[src/rtl/sys_bus_arbiter_if.sv]
// Bundle of the per-core request ports and the shared system-bus port of sys_bus_arbiter.
// The arbiter uses the master modport; the cores and the bus slave side use the slave modport.
interface sys_bus_arbiter_if #(
    parameter int NUM_MASTERS = 4
);
    localparam int GW = (NUM_MASTERS > 1) ? $clog2(NUM_MASTERS) : 1;

    logic [32*NUM_MASTERS-1:0] s_addr;
    logic [32*NUM_MASTERS-1:0] s_wdata;
    logic [4*NUM_MASTERS-1:0]  s_be;
    logic [NUM_MASTERS-1:0]    s_we;
    logic [NUM_MASTERS-1:0]    s_req;
    logic [32*NUM_MASTERS-1:0] s_rdata;
    logic [NUM_MASTERS-1:0]    s_ready;
    logic [NUM_MASTERS-1:0]    s_err;

    logic [31:0]               m_addr;
    logic [31:0]               m_wdata;
    logic [3:0]                m_be;
    logic                      m_we;
    logic                      m_req;
    logic [31:0]               m_rdata;
    logic                      m_ready;

    logic [GW-1:0]             grant_id;
    logic                      busy;

    modport master (
        input  s_addr, s_wdata, s_be, s_we, s_req,
        output s_rdata, s_ready, s_err,
        output m_addr, m_wdata, m_be, m_we, m_req,
        input  m_rdata, m_ready,
        output grant_id, busy
    );

    modport slave (
        output s_addr, s_wdata, s_be, s_we, s_req,
        input  s_rdata, s_ready, s_err,
        input  m_addr, m_wdata, m_be, m_we, m_req,
        output m_rdata, m_ready,
        input  grant_id, busy
    );
endinterface

[src/rtl/sys_bus_arbiter.sv]
// Round-robin arbiter sharing one system-bus master port among NUM_MASTERS core ports,
// with a registered transaction, same-cycle response routing and an optional response timeout.
module sys_bus_arbiter #(
    parameter int NUM_MASTERS    = 4,
    parameter int TIMEOUT_CYCLES = 0
) (
    input logic               clk,
    input logic               rst_n,
    sys_bus_arbiter_if.master bus
);
    localparam int GW = (NUM_MASTERS > 1) ? $clog2(NUM_MASTERS) : 1;

    if (NUM_MASTERS < 2 || NUM_MASTERS > 8) begin : g_bad_n
        $error("sys_bus_arbiter: NUM_MASTERS must be 2..8");
    end
    if (TIMEOUT_CYCLES < 0 || TIMEOUT_CYCLES > 65535) begin : g_bad_to
        $error("sys_bus_arbiter: TIMEOUT_CYCLES must be 0..65535");
    end

    typedef enum logic {
        IDLE = 1'b0,
        BUSY = 1'b1
    } state_t;

    state_t        state_q, state_d;
    logic [GW-1:0] last_q, last_d;
    logic [GW-1:0] grant_q, grant_d;
    logic [31:0]   addr_q, addr_d;
    logic [31:0]   wdata_q, wdata_d;
    logic [3:0]    be_q, be_d;
    logic          we_q, we_d;

    logic          win_vld;
    logic [GW-1:0] win_id;
    logic [31:0]   sel_addr, sel_wdata;
    logic [3:0]    sel_be;
    logic          sel_we;
    logic          to_hit;
    logic          done;

    function automatic logic [GW-1:0] rr_idx(input logic [GW-1:0] base, input int k);
        int s;
        s = (int'(base) + k) % NUM_MASTERS;
        return GW'(s);
    endfunction

    // Scan from the farthest offset down so the nearest requester after last_q wins.
    always_comb begin
        win_vld = 1'b0;
        win_id  = '0;
        for (int k = NUM_MASTERS; k >= 1; k--) begin
            if (bus.s_req[rr_idx(last_q, k)]) begin
                win_vld = 1'b1;
                win_id  = rr_idx(last_q, k);
            end
        end
    end

    always_comb begin
        sel_addr  = '0;
        sel_wdata = '0;
        sel_be    = '0;
        sel_we    = 1'b0;
        for (int i = 0; i < NUM_MASTERS; i++) begin
            if (win_id == GW'(i)) begin
                sel_addr  = bus.s_addr[32*i +: 32];
                sel_wdata = bus.s_wdata[32*i +: 32];
                sel_be    = bus.s_be[4*i +: 4];
                sel_we    = bus.s_we[i];
            end
        end
    end

    if (TIMEOUT_CYCLES > 0) begin : g_to
        logic [15:0] cnt_q, cnt_d;

        always_comb begin
            cnt_d = cnt_q;
            if (state_q == IDLE) begin
                cnt_d = '0;
            end else if (cnt_q != 16'hFFFF) begin
                cnt_d = cnt_q + 16'd1;
            end
        end

        always_ff @(posedge clk or negedge rst_n) begin
            if (!rst_n) begin
                cnt_q <= '0;
            end else begin
                cnt_q <= cnt_d;
            end
        end

        assign to_hit = (state_q == BUSY) && !bus.m_ready
                        && (cnt_q == 16'(TIMEOUT_CYCLES));
    end else begin : g_no_to
        assign to_hit = 1'b0;
    end

    assign done = (state_q == BUSY) && (bus.m_ready || to_hit);

    always_comb begin
        state_d = state_q;
        last_d  = last_q;
        grant_d = grant_q;
        addr_d  = addr_q;
        wdata_d = wdata_q;
        be_d    = be_q;
        we_d    = we_q;
        unique case (state_q)
            IDLE: begin
                if (win_vld) begin
                    state_d = BUSY;
                    grant_d = win_id;
                    addr_d  = sel_addr;
                    wdata_d = sel_wdata;
                    be_d    = sel_be;
                    we_d    = sel_we;
                end
            end
            BUSY: begin
                if (done) begin
                    state_d = IDLE;
                    last_d  = grant_q;
                end
            end
            default: state_d = IDLE;
        endcase
    end

    always_ff @(posedge clk or negedge rst_n) begin
        if (!rst_n) begin
            state_q <= IDLE;
            last_q  <= GW'(NUM_MASTERS - 1);
            grant_q <= '0;
            addr_q  <= '0;
            wdata_q <= '0;
            be_q    <= '0;
            we_q    <= 1'b0;
        end else begin
            state_q <= state_d;
            last_q  <= last_d;
            grant_q <= grant_d;
            addr_q  <= addr_d;
            wdata_q <= wdata_d;
            be_q    <= be_d;
            we_q    <= we_d;
        end
    end

    assign bus.m_req    = (state_q == BUSY);
    assign bus.busy     = (state_q == BUSY);
    assign bus.grant_id = grant_q;
    assign bus.m_addr   = addr_q;
    assign bus.m_wdata  = wdata_q;
    assign bus.m_be     = be_q;
    assign bus.m_we     = we_q;

    // A timeout completion returns zero data with the error flag; a real response wins.
    always_comb begin
        bus.s_ready = '0;
        bus.s_err   = '0;
        bus.s_rdata = '0;
        for (int i = 0; i < NUM_MASTERS; i++) begin
            if (done && grant_q == GW'(i)) begin
                bus.s_ready[i]          = 1'b1;
                bus.s_err[i]            = !bus.m_ready;
                bus.s_rdata[32*i +: 32] = bus.m_ready ? bus.m_rdata : 32'h0;
            end
        end
    end
endmodule

[src/flat_wrapper.sv]
// flat-port wrapper written by rule: the top's interface ports become plain ports
module sys_bus_arbiter_flat 
#(
    parameter int NUM_MASTERS    = 4,
    parameter int TIMEOUT_CYCLES = 0
)
  (clk, rst_n, bus_s_addr, bus_s_wdata, bus_s_be, bus_s_we, bus_s_req, bus_s_rdata, bus_s_ready, bus_s_err, bus_m_addr, bus_m_wdata, bus_m_be, bus_m_we, bus_m_req, bus_m_rdata, bus_m_ready, bus_grant_id, bus_busy);
  sys_bus_arbiter_if #(.NUM_MASTERS(NUM_MASTERS)) bus_i ();
  input logic clk;
  input logic rst_n;
  input wire logic [$bits(bus_i.s_addr)-1:0] bus_s_addr;
  input wire logic [$bits(bus_i.s_wdata)-1:0] bus_s_wdata;
  input wire logic [$bits(bus_i.s_be)-1:0] bus_s_be;
  input wire logic [$bits(bus_i.s_we)-1:0] bus_s_we;
  input wire logic [$bits(bus_i.s_req)-1:0] bus_s_req;
  output wire logic [$bits(bus_i.s_rdata)-1:0] bus_s_rdata;
  output wire logic [$bits(bus_i.s_ready)-1:0] bus_s_ready;
  output wire logic [$bits(bus_i.s_err)-1:0] bus_s_err;
  output wire logic [$bits(bus_i.m_addr)-1:0] bus_m_addr;
  output wire logic [$bits(bus_i.m_wdata)-1:0] bus_m_wdata;
  output wire logic [$bits(bus_i.m_be)-1:0] bus_m_be;
  output wire logic [$bits(bus_i.m_we)-1:0] bus_m_we;
  output wire logic [$bits(bus_i.m_req)-1:0] bus_m_req;
  input wire logic [$bits(bus_i.m_rdata)-1:0] bus_m_rdata;
  input wire logic [$bits(bus_i.m_ready)-1:0] bus_m_ready;
  output wire logic [$bits(bus_i.grant_id)-1:0] bus_grant_id;
  output wire logic [$bits(bus_i.busy)-1:0] bus_busy;
  assign bus_i.s_addr = bus_s_addr;
  assign bus_i.s_wdata = bus_s_wdata;
  assign bus_i.s_be = bus_s_be;
  assign bus_i.s_we = bus_s_we;
  assign bus_i.s_req = bus_s_req;
  assign bus_s_rdata = bus_i.s_rdata;
  assign bus_s_ready = bus_i.s_ready;
  assign bus_s_err = bus_i.s_err;
  assign bus_m_addr = bus_i.m_addr;
  assign bus_m_wdata = bus_i.m_wdata;
  assign bus_m_be = bus_i.m_be;
  assign bus_m_we = bus_i.m_we;
  assign bus_m_req = bus_i.m_req;
  assign bus_i.m_rdata = bus_m_rdata;
  assign bus_i.m_ready = bus_m_ready;
  assign bus_grant_id = bus_i.grant_id;
  assign bus_busy = bus_i.busy;
  sys_bus_arbiter #(.NUM_MASTERS(NUM_MASTERS), .TIMEOUT_CYCLES(TIMEOUT_CYCLES)) u_core (.clk(clk), .rst_n(rst_n), .bus(bus_i));
endmodule
[config.mk]
export PLATFORM = ihp-sg13g2
export DESIGN_NAME = sys_bus_arbiter_flat
export DESIGN_NICKNAME = d
export VERILOG_FILES = /design/src/rtl/sys_bus_arbiter_if.sv /design/src/rtl/sys_bus_arbiter.sv /design/src/flat_wrapper.sv
export SDC_FILE = /design/constraint.sdc
export NUM_CORES = 1
export LEC_CHECK = 0
export BUFFER_PORTS_ARGS = -buffer_cell sg13g2_buf_2
export CORE_ASPECT_RATIO = 0.75
export CORE_UTILIZATION = 30
export CTS_CLUSTER_SIZE = 5
export DETAILED_ROUTE_END_ITERATION = 6
export GPL_ROUTABILITY_DRIVEN = 1
export PLACE_DENSITY = 0.61
export SLEW_MARGIN = 20
export SYNTH_ARGS = -nofsm -noshare
export SYNTH_HDL_FRONTEND = slang
export SYNTH_SLANG_ARGS = --single-unit
export TNS_END_PERCENT = 10
[constraint.sdc]
create_clock -name clk -period 2.83 [get_ports clk]
set_input_delay 0.1415 -clock clk [delete_from_list [all_inputs] [get_ports clk]]
set_output_delay 0.1415 -clock clk [all_outputs]
set_load 0.1 [all_outputs]
Yosys cells after proc, flatten, opt, wreduce, memory -nomap -nowiden
Cells that the tools add are included.
{ "word_totals": {"register_bits": 74, "input_bits": 315, "out_inout_bits": 209, "elab_cells": 80} }
{ "op_classes": {"add_sub_neg": 4, "n_lt_le_gt_ge": 4, "n_eq_ne": 6, "n_mux": 48, "bitwise_logic": 1, "n_reduce_logical": 10} }
{ "ops": {"columns": ["cell", "count"], "rows": [
  ["32-bit 2-to-1 mux", 13],
  ["1-bit 2-to-1 mux", 22],
  ["4-bit 2-to-1 mux", 4],
  ["2-bit by 3-bit less-than comparator with 1-bit output (second input constant)", 4],
  ["1-bit binary-select mux with 2-bit select", 4],
  ["2-bit == test (second input constant)", 4],
  ["2-bit 2-to-1 mux", 4],
  ["1-bit logical AND", 5],
  ["2-bit by 1-bit adder with 2-bit output (second input constant)", 2],
  ["2-bit adder (second input constant)", 2],
  ["2-bit by 1-bit == test with 1-bit output (second input constant)", 2],
  ["2-bit zero test", 2],
  ["2-bit AND reduction", 2],
  ["1-bit one-hot mux with 2 select lines", 1],
  ["1-bit zero test", 1],
  ["1-bit inverter", 1]
]} }

Depth between registers and ports, before layout
Gate-level depths: netlist of the first run.
{ "logic_depth": {"depth_word": 12, "mapped_depth": 9, "depth_no_buf": 5} }

Least setup slack after synthesis of the first run
No wires, ideal clock.
{ "synth_path": {"kind": "reg2out", "from": "register u_core.state_q, in the netlist u_core.bus.busy", "to": "output port bus_s_rdata[22]", "t_arrival_ps": 1692, "required_time_ps": 2689, "path_slack_ps": 997, "stages_incl_launch_ff": 7, "n_path_buf": 2, "path_cell_list": "dfrbpq_1 -> nand2_1 -> nor2_1 -> nand2b_1 -> buf_4 -> buf_2 -> nor2_1"} }
{ "synth_via": {"elab_chain_cells": 3} }
{ "synth_rtl": {"columns": ["element", "line", "text"], "rows": [
  ["start: declaration", "sys_bus_arbiter.sv:25", "state_t state_q, state_d;"],
  ["start signal: assignment", "sys_bus_arbiter.sv:141", "state_q <= state_d;"],
  ["1-bit logical AND", "sys_bus_arbiter.sv:100", "assign done = (state_q == BUSY) && (bus.m_ready || to_hit);"],
  ["1-bit logical AND", "sys_bus_arbiter.sv:165", "if (done && grant_q == GW'(i)) begin"],
  ["32-bit 2-to-1 mux", "sys_bus_arbiter.sv:165", null],
  ["end: declaration", "flat_wrapper.sv:16", "output wire logic [$bits(bus_i.s_rdata)-1:0] bus_s_rdata;"]
]} }
No other way between the ends.

Worst setup path after layout of the first run
{ "layout_path": {"from": "register u_core.state_q, in the netlist u_core.bus.busy", "to": "output port bus_s_rdata[34]"} }
Same word-level chain as after synthesis.

==> PnR_summary.wiki, run 1 <==
{| class="wikitable"
! Metric !! Value
|-
| Run status || complete, but fails checks
|-
| Violated checks || fanout limit
|-
| Number of synthesis warnings || 1
|-
| Vias in the first global route || approximately 9.4k
|-
| Number of fill cells || between 2k and 3k
|-
| Largest area contributor in the netlist || dfrbpq_1
|-
| Post-route DRC || 0
|-
| Detail Route Metal4 WL || between 1000 and 1500 µm
|-
| Post-CTS clock slew at the launch and capture registers of the worst setup and hold paths || about 0.030 ns
|-
| Die outline area || approximately 62000 µm²
|-
| First-pass GRT wire length || roughly 75000 µm
|-
| Total I/O pin count || 524
|-
| Capturing element type of the critical path || primary output
|-
| Final setup violation count || 0
|-
| Count of input and output buffers || roughly 520
|-
| Num CTS Buffers || 17
|-
| Largest buffer count on any clock path || 2
|-
| Endpoint of the worst register-to-register path || u_core.bus.m_addr[14]
|-
| Wire length the detailed router placed on Metal2 || 27600 µm
|-
| Number of cells on the worst hold path || 4
|-
| Max-Cap Viols || 0
|-
| Sum Neg Setup Slack || 0 ns
|-
| Type of the worst min-delay path || input pin to flop
|-
| Max Fanout on Critical Path || 8
|-
| RSZ-0062 raised after global routing || no
|-
| Mean cell area of the mapped netlist || 13.6 µm²
|-
| Post-Route Utilization || roughly two fifths
|-
| #FFs+latches synth || 74
|-
| Maximum number of pins on one net before global-route repair || 17
|-
| Slew Limit Fails || 0
|-
| Pins over their fanout limit || 1
|-
| # diodes || 0
|-
| Worst ir drop on vdd || around 0.0056 V
|-
| Clock tree from TritonCTS || built
|-
| Start of the worst register-to-register path || u_core.last_q[1]
|-
| Flop-to-flop setup slack || ~0.94 ns
|-
| Kind of critical path || flop to primary output
|-
| Final setup skew || between 0.005 and 0.006 ns
|-
| Die H || 220 µm
|-
| Post-CTS Resized || 0
|-
| Number of instances in the placed design || 1569
|-
| HPWL after detailed placement || ~45000 µm
|-
| Metal3 wire len || around 24000 µm
|-
| FF-to-FF path depth || 8
|-
| Clock period minus final worst setup slack || 1.95 ns
|-
| Total of hold buffers inserted after clock tree synthesis || 0
|-
| Tap cell count || 0
|-
| Row count || 48
|-
| Nets@finish || 1903
|-
| Effective utilization at floorplan || between 30% and 40%
|-
| Hold slack final || just over 0.09 ns
|-
| Final hold viol count || 0
|-
| Post-synth top area share || a little over a quarter
|-
| Post-DRT Antenna Nets || 0
|-
| Insertion delay to the later sink of the worst-skew pair || around 0.30 ns
|-
| Number of antenna violations at the first check in global routing || 0
|-
| Share of post-route cells with drive strength above 1 || between 30% and 40%
|-
| Grt ovf || 0
|-
| Endpoint of the worst hold-timing path || u_core.bus.m_addr[22]
|-
| Final Total Pwr || a little under 9 mW
|-
| Per-cell routed wire length || roughly 33 µm
|-
| Remaining max-slew budget at the tightest pin || 75.8%
|-
| Cell types with the largest area share after synthesis || dfrbpq_1, nor2_1, mux2_1
|-
| Via-to-Cell Ratio || between 5 and 6
|-
| Post-Layout Cell Count || 1592
|-
| Std-Cell Core Area || between 40000 and 50000 µm²
|-
| Total Routed Length || about 53000 µm
|-
| Cell chosen for the clock root || buf_8
|-
| Clk sinks || 74
|-
| Combined global-route utilization of all metal layers || between 10% and 20%
|-
| Via Count || roughly 9k
|-
| First-iteration detailed-routing DRC count || around 450
|-
| Worst endpoint data arrival time || 1.81 ns
|-
| Share of the clock period used by the worst path after layout || 68.8%
|-
| Startpoint Class || flop
|-
| Required @ worst endpoint || between 2 and 3 ns
|-
| Pwr dens || between 400 and 500 nW/µm²
|-
| Actual transition at the worst max-transition pin || between 0.6 and 0.7 ns
|-
| Synthesized cell area || 13700 µm²
|-
| GP Congestion || about 0.63
|-
| Post CTS Setup Buffer Count || 0
|-
| Pre-Repair DR Iteration Count || 5
|-
| Post-synthesis sequential area ratio || between 20% and 30%
|-
| Number of levels in the clock H-tree || 4
|-
| Width of the die || 282 µm
|-
| Hold path startpoint || bus_s_addr[22]
|-
| Number of library cell types mapped by synthesis || 26
|-
| Maximum clock frequency || around 510 MHz
|-
| Number of instances in the synthesized netlist || approximately 1.0k
|-
| P_leak || 1730 nW
|-
| Synth-to-layout area growth || 34.8%
|}
==> cell usage in the layout (no fill, tap or decap) <==
master and instances:
a21o_1 72, a21oi_1 79, a21oi_2 44, a221oi_1 45, a22oi_1 1, and2_1 91
buf_1 133, buf_16 16, buf_2 525, buf_8 1, dfrbpq_1 74, inv_1 12
inv_4 1, mux2_1 71, nand2_1 59, nand2_2 2, nand2b_1 48, nand4_1 1
nor2_1 270, nor2b_1 3, nor3_1 1, nor4_1 1, o21ai_1 35, or2_1 3
tielo 4
==> area by class of cell <==
type	count	area (µm²)	share of cell area, %
tie cells	4	29.0	0.157
clock inverters	6	32.7	0.177
inverters	7	43.5	0.235
flip-flops and latches	74	3630	19.6
repair buffers	658	5730	31.0
clock buffers	17	749	4.05
multi-input cells	826	8300	44.8
==> worst max path at each step <==
stage	slack, ns	from	endpoint
after floorplan	1.0	u_core.bus.busy	bus_s_rdata[22]
after global placement	0.96	bus_s_req[2]	u_core.bus.m_wdata[14]
after detailed placement	0.93	bus_s_req[2]	u_core.bus.m_addr[25]
after CTS	0.84	u_core.bus.busy	bus_s_rdata[46]
after global routing	0.65	u_core.bus.busy	bus_s_rdata[40]
final	0.88	u_core.bus.busy	bus_s_rdata[34]
==> report_power, final <==
part           switching [mW]  internal [mW]
Sequential              0.177           2.09
Clock                   0.420          0.852
Combinational            3.80           1.53
Total                    4.40           4.48
==> per-layer routing <==
| layer | share of wire (%) | GRT usage (%) |
|---|---|---|
| Metal5 | 0.019 | 0 |
| Metal4 | 2.0 | 0.162 |
| Metal3 | 46 | 17.8 |
| Metal2 | 52 | 25.9 |
==> per-stage QoR <==
stage                     cell area, µm²  setup slack [ns]
after floorplan                    13700             0.997
final                              18500             0.883
after detailed placement           17700             0.932
after CTS                          18500             0.840
after global routing               18500             0.653
after global placement             17700             0.963
==> cells by family after synthesis <==
logic type	after synthesis	share of synthesized area (%)
DFF	74	26.4
and+or+nand+nor	479	27.4
AOI/OAI and AO/OA	276	23.7
other	1	0.0529
muxes	71	9.39
buffers and inverters	108	13.1
==> flip-flops by register name, indices dropped and copies added (netlist names) <==
signal and flops:
u_core.bus.m_addr 32, u_core.bus.m_wdata 32, u_core.bus.m_be 4, u_core.bus.grant_id 2, u_core.last_q 2, u_core.bus.busy 1, u_core.bus.m_we 1
==> critical path, stage by stage, from the launching register on <==
cell      delay [ns]
dfrbpq_1        0.27
nand2_1         0.15
nor2_1          0.16
nand2_2         0.14
buf_1           0.15
buf_1           0.16
buf_1           0.17
nor2_1          0.09
buf_2           0.23
==> cells in the mapped netlist <==
cell type / instances
a22oi_1: 1
nor2_1: 270
inv_1: 6
nand2_2: 2
and2_1: 91
nor4_1: 1
o21ai_1: 35
or2_1: 3
tielo: 1
nor3_1: 1
buf_8: 16
nand2b_1: 48
a21o_1: 72
a21oi_2: 44
mux2_1: 71
buf_1: 22
a21oi_1: 79
a221oi_1: 45
dfrbpq_1: 74
nand2_1: 59
nor2b_1: 3
nand4_1: 1
buf_2: 30
buf_16: 15
inv_4: 1
buf_4: 18
Note: power is estimated with default switching activity, not from simulation.
==> inputs of run 2 (changes only) <==
Settings changed: ABC_AREA set to 1, PLACE_DENSITY 0.61 to 0.66.
Clock period 2.83 ns to 1.7 ns, I/O delays scaled along.
==> run 2 against run 1 <==
  * The run still ends with fanout limit unresolved
  * Sequential power increased by 80%
  * Wire length down 0.93%
  * Count of clock-buffer cells in the layout up 9
  * Via count shrank 3.8%
  * Combinational power rose to 2.6 times the previous value
  * Non-clock buffer count is 35 higher
  * First-iteration DRC count decreased by 13%
  * Sequential share of layout area fell by 1.3 points
  * Clock power grew 67%
  * Die area down 14%
  * Final area rose by 7.5%
  * Register-to-register slack lost 0.82 ns
  * Critical path type is now input pin to primary output
  * Largest power group unchanged
==> PnR_summary.wiki, run 2 <==
{| class="wikitable"
! Metric !! Value
|-
| Required @ worst endpoint || 1.62 ns (-1.07 ns)
|-
| P_leak || 1270 nW (-26%)
|-
| Most common flop cell mapped by yosys || dfrbpq_1
|-
| Post-Layout Cell Count || 1591 (-0.063%)
|-
| Via-to-Cell Ratio || 5.52 (-3.7%)
|-
| Share of the clock period used by the worst path after layout || ~93%
|-
| Flop-to-flop setup slack || 0.12 ns (-0.82 ns)
|-
| Post-DRT Antenna Nets || 0 (unchanged)
|-
| Cell chosen for the clock root || buf_8
|-
| Combined global-route utilization of all metal layers || 12.3% (+1.6 points)
|-
| Per-cell routed wire length || 32.8 µm (-0.87%)
|-
| Capturing element type of the critical path || primary output
|-
| Startpoint Class || input pin
|-
| Post-CTS clock slew at the launch and capture registers of the worst setup and hold paths || 0.03 ns (about the same)
|-
| Sum Neg Setup Slack || 0 ns (unchanged)
|-
| Grt ovf || 0 (unchanged)
|-
| RSZ-0062 raised after global routing || yes
|-
| # diodes || 0 (unchanged)
|-
| First-pass GRT wire length || 73200 µm (-2.1%)
|-
| Wire length the detailed router placed on Metal2 || 25500 µm (-7.6%)
|-
| Max-Cap Viols || 0 (unchanged)
|-
| Num CTS Buffers || 17 (unchanged)
|-
| Placed instance area || 18900 µm² (+6.8%)
|-
| Max Fanout on Critical Path || 8 (unchanged)
|-
| Number of levels in the clock H-tree || 4 (unchanged)
|-
| Final WS setup || 0.118 ns (-0.765 ns)
|-
| Synthesized cell area || 11500 µm² (-16%)
|-
| GP Congestion || 0.640 (+1.3%)
|-
| Worst endpoint data arrival time || 1.50 ns (-0.31 ns)
|-
| Std-Cell Core Area || 37600 µm² (-16%)
|-
| Die H || 205 µm (-7.0%)
|-
| Most used cells in the layout excluding fill and tap cells || buf_2, nand3_1, nor2b_1, buf_1, nor3_2
|-
| Slew Limit Fails || 0 (unchanged)
|-
| Run status || complete, but fails checks
|-
| Die outline area || 53600 µm² (-14%)
|-
| Final setup violation count || 0 (unchanged)
|-
| Insertion delay to the later sink of the worst-skew pair || 0.30 ns (about the same)
|-
| Cell area after layout || 19900 µm² (+7.5%)
|-
| Detail Route Metal4 WL || 2180 µm (+110%)
|-
| Number of synthesis warnings || 1 (unchanged)
|-
| Source of the critical timing path || bus_m_ready
|-
| Tap cell count || 0 (unchanged)
|-
| Violated checks || fanout limit
|-
| Largest buffer count on any clock path || 2 (unchanged)
|-
| Final hold viol count || 0 (unchanged)
|-
| Maximum number of pins on one net before global-route repair || 17 (unchanged)
|-
| Clock tree from TritonCTS || built
|-
| Nets@finish || 1893 (-0.53%)
|-
| Pre-Repair DR Iteration Count || 4 (-1)
|-
| Metal3 wire len || 23500 µm (-2.3%)
|-
| Number of library cell types mapped by synthesis || 23 (-12%)
|-
| Cell types with the largest area share after synthesis || dfrbpq_1, nand3_1, nor2b_1
|-
| Pwr dens || 1000 nW/µm² (+110%)
|-
| #FFs+latches synth || 74 (unchanged)
|-
| Hold slack final || 0.0314 ns (-0.0622 ns)
|-
| Actual transition at the worst max-transition pin || 0.280 ns (-0.327 ns)
|-
| Largest area contributor in the netlist || dfrbpq_1
|-
| Number of antenna violations at the first check in global routing || 0 (unchanged)
|-
| Pins over their fanout limit || 1 (unchanged)
|-
| HPWL after detailed placement || 45400 µm (+0.69%)
|-
| Leading cell types by count after synthesis || nand3_1, nor2b_1, nor3_1, nand2_1, dfrbpq_1
|-
| Count of input and output buffers || 519 (unchanged)
|-
| Total I/O pin count || 524 (unchanged)
|-
| Post-synth top area share || 31.4% (+5.0 points)
|-
| Worst ir drop on vdd || 0.0179 V (+220%)
|-
| Mean cell area of the mapped netlist || 12.1 µm² (-11%)
|-
| Synth-to-layout area growth || 72.3%
|-
| Maximum clock frequency || 632 MHz
|-
| Clock period minus final worst setup slack || ~1.6 ns
|-
| Post-synthesis sequential area ratio || 31.4% (+5.0 points)
|-
| Kind of critical path || input pin to primary output
|-
| Clk sinks || 74 (unchanged)
|-
| Row count || 44 (-8.3%)
|-
| Placement Setup Slack || -0.0267 ns (-0.959 ns)
|-
| Commonest non-fill, non-tap cell in the layout || buf_2
|-
| First-iteration detailed-routing DRC count || 390 (-13%)
|-
| Post-Route Utilization || 52.9% (+11 points)
|-
| Total Routed Length || 52200 µm (-0.93%)
|-
| Number of instances in the synthesized netlist || 955 (-5.4%)
|-
| Effective utilization at floorplan || 30.7% (about the same)
|-
| Final Total Pwr || 20.0 mW (+130%)
|-
| Number of instances in the placed design || 1554 (-0.96%)
|-
| Type of the worst min-delay path || input pin to asynchronous set/reset pin
|-
| Share of post-route cells with drive strength above 1 || 46.8% (+9.8 points)
|-
| Vias in the first global route || 9281 (-0.95%)
|-
| Post-route DRC || 0 (unchanged)
|-
| Width of the die || 261 µm (-7.3%)
|-
| Remaining max-slew budget at the tightest pin || 88.8% (+13 points)
|-
| Most used standard cell by instance count after synthesis || nand3_1
|-
| Start of the worst register-to-register path || u_core.last_q[0]
|-
| Final setup skew || 0.0112 ns (+0.00551 ns)
|-
| Via Count || 8786 (-3.8%)
|}
## run 2: cell count changes after synthesis, moves of 45 or more
cell	change
nor3_1	+127
mux2_1	-71
nor2_1	-262
a21o_1	-72
nor2b_1	+136
a221oi_1	-45
and2_1	-91
nand3_1	+210
## run 2: logic make-up (layout without fill, tap and decap cells)
family | after synthesis | in the layout | share of synthesized area, %
AND/OR/NAND/NOR | 661 | 661 | 50.7
buffers and inverters | 141 | 774 | 11.6
AO/OA/AOI/OAI | 76 | 76 | 5.99
flip-flops | 74 | 74 | 31.4
XOR/XNOR | 2 | 2 | 0.252
other | 1 | 4 | 0.0629
## run 2: path summary, 6_finish.rpt
kind	cells after the start	endpoint
min in group clk	5	u_core.bus.m_addr[9]
worst min register to register	2	u_core.bus.grant_id[0]
worst max-delay path	8	bus_s_rdata[68]
worst min-delay path	1	u_core.bus.m_addr[18]
max in group asynchronous	3	u_core.bus.m_addr[15]
worst max register to register	16	u_core.bus.m_wdata[14]
## run 2: metal layers
layer	up-vias	global-route usage, %	share of wire (%)
Metal2	4031	27.9	49
Metal3	227	20.4	45
Metal5	-	0.918	1.9
Metal1	4500	-	-
Metal4	28	0.945	4.2
## run 2: worst max-delay path, stage by stage
cell and delay, ns:
dlygate4sd3_1 0.36, buf_2 0.10, inv_1 0.11, buf_2 0.16, buf_2 0.12, buf_1 0.18
nor3_2 0.14, buf_2 0.25
## run 2: repair_timing
action	in CTS	in global routing
setup endpoints to repair	8	63
gates cloned	0	0
resized for setup	2	12
pin swaps	2	2
endpoints found under the hold margin	1	0
hold buffers	1	0
setup buffers	2	2
## run 2: where the power goes
part           total [mW]  internal (mW)  switching (mW)
Combinational        13.8           4.62            9.16
Clock                2.12           1.48           0.644
Sequential           4.08           3.73           0.348
Total                20.0           9.83            10.2
## run 2: area by class of cell
cell class | instances | area, µm²
multi-input combinational | 739 | 7520
fill | 2252 | 17700
clock buffer | 26 | 815
sequential | 74 | 3630
tie | 4 | 29.0
timing repair buffer | 693 | 7560
inverter | 49 | 299
clock inverter | 6 | 32.7
==> inputs of run 3 (changes only) <==
Settings changed: PLACE_DENSITY 0.66 to not set.
==> run 3 against run 2 <==
  * The flow still finishes with violations (fanout limit)
  * Final area rose by 3.3%
  * Critical path depth grew 7
  * Sequential share of layout area shrank 0.59 points
  * Highest routed layer unchanged
==> PnR_summary.wiki, run 3 (same netlist as run 2, synthesis figures left out) <==
{| class="wikitable"
! Metric !! Value
|-
| Run status || complete, but fails checks
|-
| Violated checks || fanout limit
|-
| Flop-to-flop setup slack || 0.12 ns (about the same)
|-
| Die H || 205 µm (unchanged)
|-
| Cell-by-cell trace of the critical path || buf_8 > xnor2_1 > nor2_2 > nor2_2 > nand2_2 > nand2_2 > nand2_1 > nand2_2 > buf_8 > buf_2 > buf_1 > nand3_1 > nand3_1 > nor2b_1 > nor2b_1
|-
| Synth-to-layout area growth || 78.0%
|-
| Max-Cap Viols || 0 (unchanged)
|-
| Delay-heaviest family, CP || simple AND/OR/NAND/NOR gates
|-
| # diodes || 0 (unchanged)
|-
| Post-CTS clock slew at the launch and capture registers of the worst setup and hold paths || 0.03 ns (about the same)
|-
| Cell area after layout || 20500 µm² (+3.3%)
|-
| Worst ir drop on vdd || 0.0159 V (-11%)
|-
| First-iteration detailed-routing DRC count || 425 (+9.0%)
|-
| Share of post-route cells with drive strength above 1 || 47.3% (+0.55 points)
|-
| Insertion delay to the later sink of the worst-skew pair || 0.30 ns (about the same)
|-
| Kind of critical path || flop to flop
|-
| Count of input and output buffers || 519 (unchanged)
|-
| Worst stage delay on the critical path || 0.19 ns (-0.17 ns)
|-
| Maximum clock frequency || 633 MHz (+0.11%)
|-
| First-pass GRT wire length || 74100 µm (+1.3%)
|-
| Width of the die || 261 µm (unchanged)
|-
| Type of the worst min-delay path || input pin to asynchronous set/reset pin
|-
| Std-Cell Core Area || 37600 µm² (unchanged)
|-
| Fraction of power spent switching nets || 50.1% (-0.69 points)
|-
| Actual transition at the worst max-transition pin || 0.283 ns (+0.00268 ns)
|-
| Sequential group share of total power || 19.7% (-0.7 points)
|-
| Commonest non-fill, non-tap cell in the layout || buf_2
|-
| Maximum number of pins on one net before global-route repair || 17 (unchanged)
|-
| Placed instance area || 19400 µm² (+2.6%)
|-
| Combined global-route utilization of all metal layers || 12.5% (+0.20 points)
|-
| Slew Limit Fails || 0 (unchanged)
|-
| Num CTS Buffers || 17 (unchanged)
|-
| CP dominant cell by count || nand2_2
|-
| Number of fill cells || 2171 (-3.6%)
|-
| Remaining max-slew budget at the tightest pin || 88.7% (-0.11 points)
|-
| Number of antenna violations at the first check in global routing || 0 (unchanged)
|-
| Row count || 44 (unchanged)
|-
| HPWL after detailed placement || 46600 µm (+2.5%)
|-
| Capturing element type of the critical path || flop
|-
| Cell chosen for the clock root || buf_8
|-
| Clock period minus final worst setup slack || 1.58 ns (-0.00176 ns)
|-
| Buf+Inv Stages, Crit Path || 4 (-3)
|-
| Grt ovf || 0 (unchanged)
|-
| Area taken by multi-input logic gates || 7530 µm² (+0.14%)
|-
| Effective utilization at floorplan || 30.7% (unchanged)
|-
| Die outline area || 53600 µm² (unchanged)
|-
| Clk sinks || 74 (unchanged)
|-
| Total Routed Length || 53400 µm (+2.2%)
|-
| Nets@finish || 1904 (+0.58%)
|-
| Crit-path slowest cell || dfrbpq_2
|-
| Startpoint Class || flop
|-
| Start of the worst register-to-register path || u_core.last_q[0]
|-
| Via-to-Cell Ratio || 5.51 (-0.29%)
|-
| Pre-Repair DR Iteration Count || 4 (unchanged)
|-
| Per-cell routed wire length || 33.3 µm (+1.5%)
|-
| Most used cells in the layout excluding fill and tap cells || buf_2, nand3_1, nor2b_1, buf_1, nor3_2
|-
| Clock network power share || 10.3% (-0.3 points)
|-
| Pwr dens || 1010 nW/µm² (about the same)
|-
| Final setup violation count || 0 (unchanged)
|-
| Largest buffer count on any clock path || 2 (unchanged)
|-
| Final hold viol count || 0 (unchanged)
|-
| Combined flip-flop and latch cell area || 3630 µm² (unchanged)
|-
| Clock tree from TritonCTS || built
|-
| Tap cell count || 0 (unchanged)
|-
| Endpoint of the worst register-to-register path || u_core.bus.m_addr[20]
|-
| Max Fanout on Critical Path || 8 (unchanged)
|-
| Post-DRT Antenna Nets || 0 (unchanged)
|-
| Post-Route Utilization || 54.6% (+1.8 points)
|-
| Internal power contribution || 10.3 mW (+4.8%)
|-
| Pins over their fanout limit || 1 (unchanged)
|-
| Worst endpoint data arrival time || 1.76 ns (+0.26 ns)
|-
| Number of levels in the clock H-tree || 4 (unchanged)
|-
| Net load switching power || 10.4 mW (+1.9%)
|-
| Vias in the first global route || 9208 (-0.79%)
|-
| Combinational share of power || 70.0% (+1.0 points)
|-
| P_leak || 1260 nW (-1.1%)
|-
| Post-route DRC || 0 (unchanged)
|-
| Via Count || 8821 (+0.40%)
|-
| Final setup skew || 0.00840 ns (-0.00277 ns)
|-
| RSZ-0062 raised after global routing || yes
|-
| Required @ worst endpoint || 1.88 ns (+0.26 ns)
|-
| Share of the clock period used by the worst path after layout || 92.9% (-0.10 points)
|-
| FF-to-FF path depth || 15 (-1)
|-
| Total I/O pin count || 524 (unchanged)
|-
| GP Congestion || 0.623 (-2.6%)
|}
[run 3: how the worst max path moves through the flow]
stage | startpoint | slack (ns) | end | cells past startpoint
2_1_floorplan | u_core.bus.busy | -0.07 | bus_s_rdata[33] | 5
3_5_place_dp | u_core.last_q[0] | 0.007 | u_core.bus.m_addr[20] | 15
5_1_grt | u_core.last_q[0] | -0.02 | u_core.bus.m_wdata[3] | 16
3_3_place_gp | u_core.last_q[0] | 0.05 | u_core.bus.m_addr[20] | 15
4_1_cts | u_core.last_q[0] | 0.02 | u_core.bus.m_addr[20] | 15
6_report | u_core.last_q[0] | 0.12 | u_core.bus.m_addr[20] | 15
[run 3: area by class of cell]
class	count	area share (%)
clock buffer	26	3.97
clock inverter	6	0.159
inverter	49	1.46
multi-input combinational	739	36.7
sequential	74	17.7
tie	4	0.141
timing repair buffer	704	39.9
[run 3: power by group through the flow]
| stage | Combinational [mW] | Clock [mW] | Sequential [mW] |
|---|---|---|---|
| after floorplan | 7.43 | 0 | 6.85 |
| after global placement | 13.7 | 0 | 4.07 |
| after detailed placement | 13.8 | 0 | 4.08 |
| after CTS | 13.8 | 2.16 | 4.08 |
| after global routing | 15.4 | 2.24 | 4.15 |
| final | 14.5 | 2.12 | 4.07 |
[run 3: per-layer routing]
metal | share of wire, % | routed length, µm | up-vias | GRT usage (%)
Metal5 | 1.5 | 821 | - | 0.706
Metal4 | 3.3 | 1760 | 27 | 0.969
Metal3 | 46 | 24400 | 232 | 21.2
Metal2 | 49 | 26300 | 4047 | 28.0
Metal1 | - | - | 4515 | -
[run 3: stage by stage]
step | power (mW) | TNS, ns | hold slack [ns] | setup slack (ns) | cells
after global placement | 17.7 | 0 | 0.266 | 0.0547 | 1558
after CTS | 20.1 | 0 | 0.0308 | 0.0150 | 1592
final | 20.6 | 0 | 0.0477 | 0.120 | 1602
after global routing | 21.8 | -0.111 | 0.0292 | -0.0165 | 1602
after floorplan | 14.3 | -5.89 | 0.167 | -0.0651 | 958
after detailed placement | 17.9 | 0 | 0.268 | 0.00695 | 1559
[run 3: timing repair]
item | 4_1_cts | 5_1_grt
hold buffers | 1 | 0
endpoints found under the setup margin | 0 | 68
setup buffers | 0 | 10
gates resized for setup | 0 | 43
hold endpoints to repair | 1 | 0
[run 3: worst register-to-register path, stage delays in order, from the launching register on]
cell	delay (ns)
dfrbpq_2	0.19
buf_8	0.09
xnor2_1	0.13
nor2_2	0.11
nor2_2	0.05
nand2_2	0.05
nand2_2	0.05
nand2_1	0.05
nand2_2	0.09
buf_8	0.11
buf_2	0.12
buf_1	0.11
nand3_1	0.05
nand3_1	0.14
nor2b_1	0.09
nor2b_1	0.04
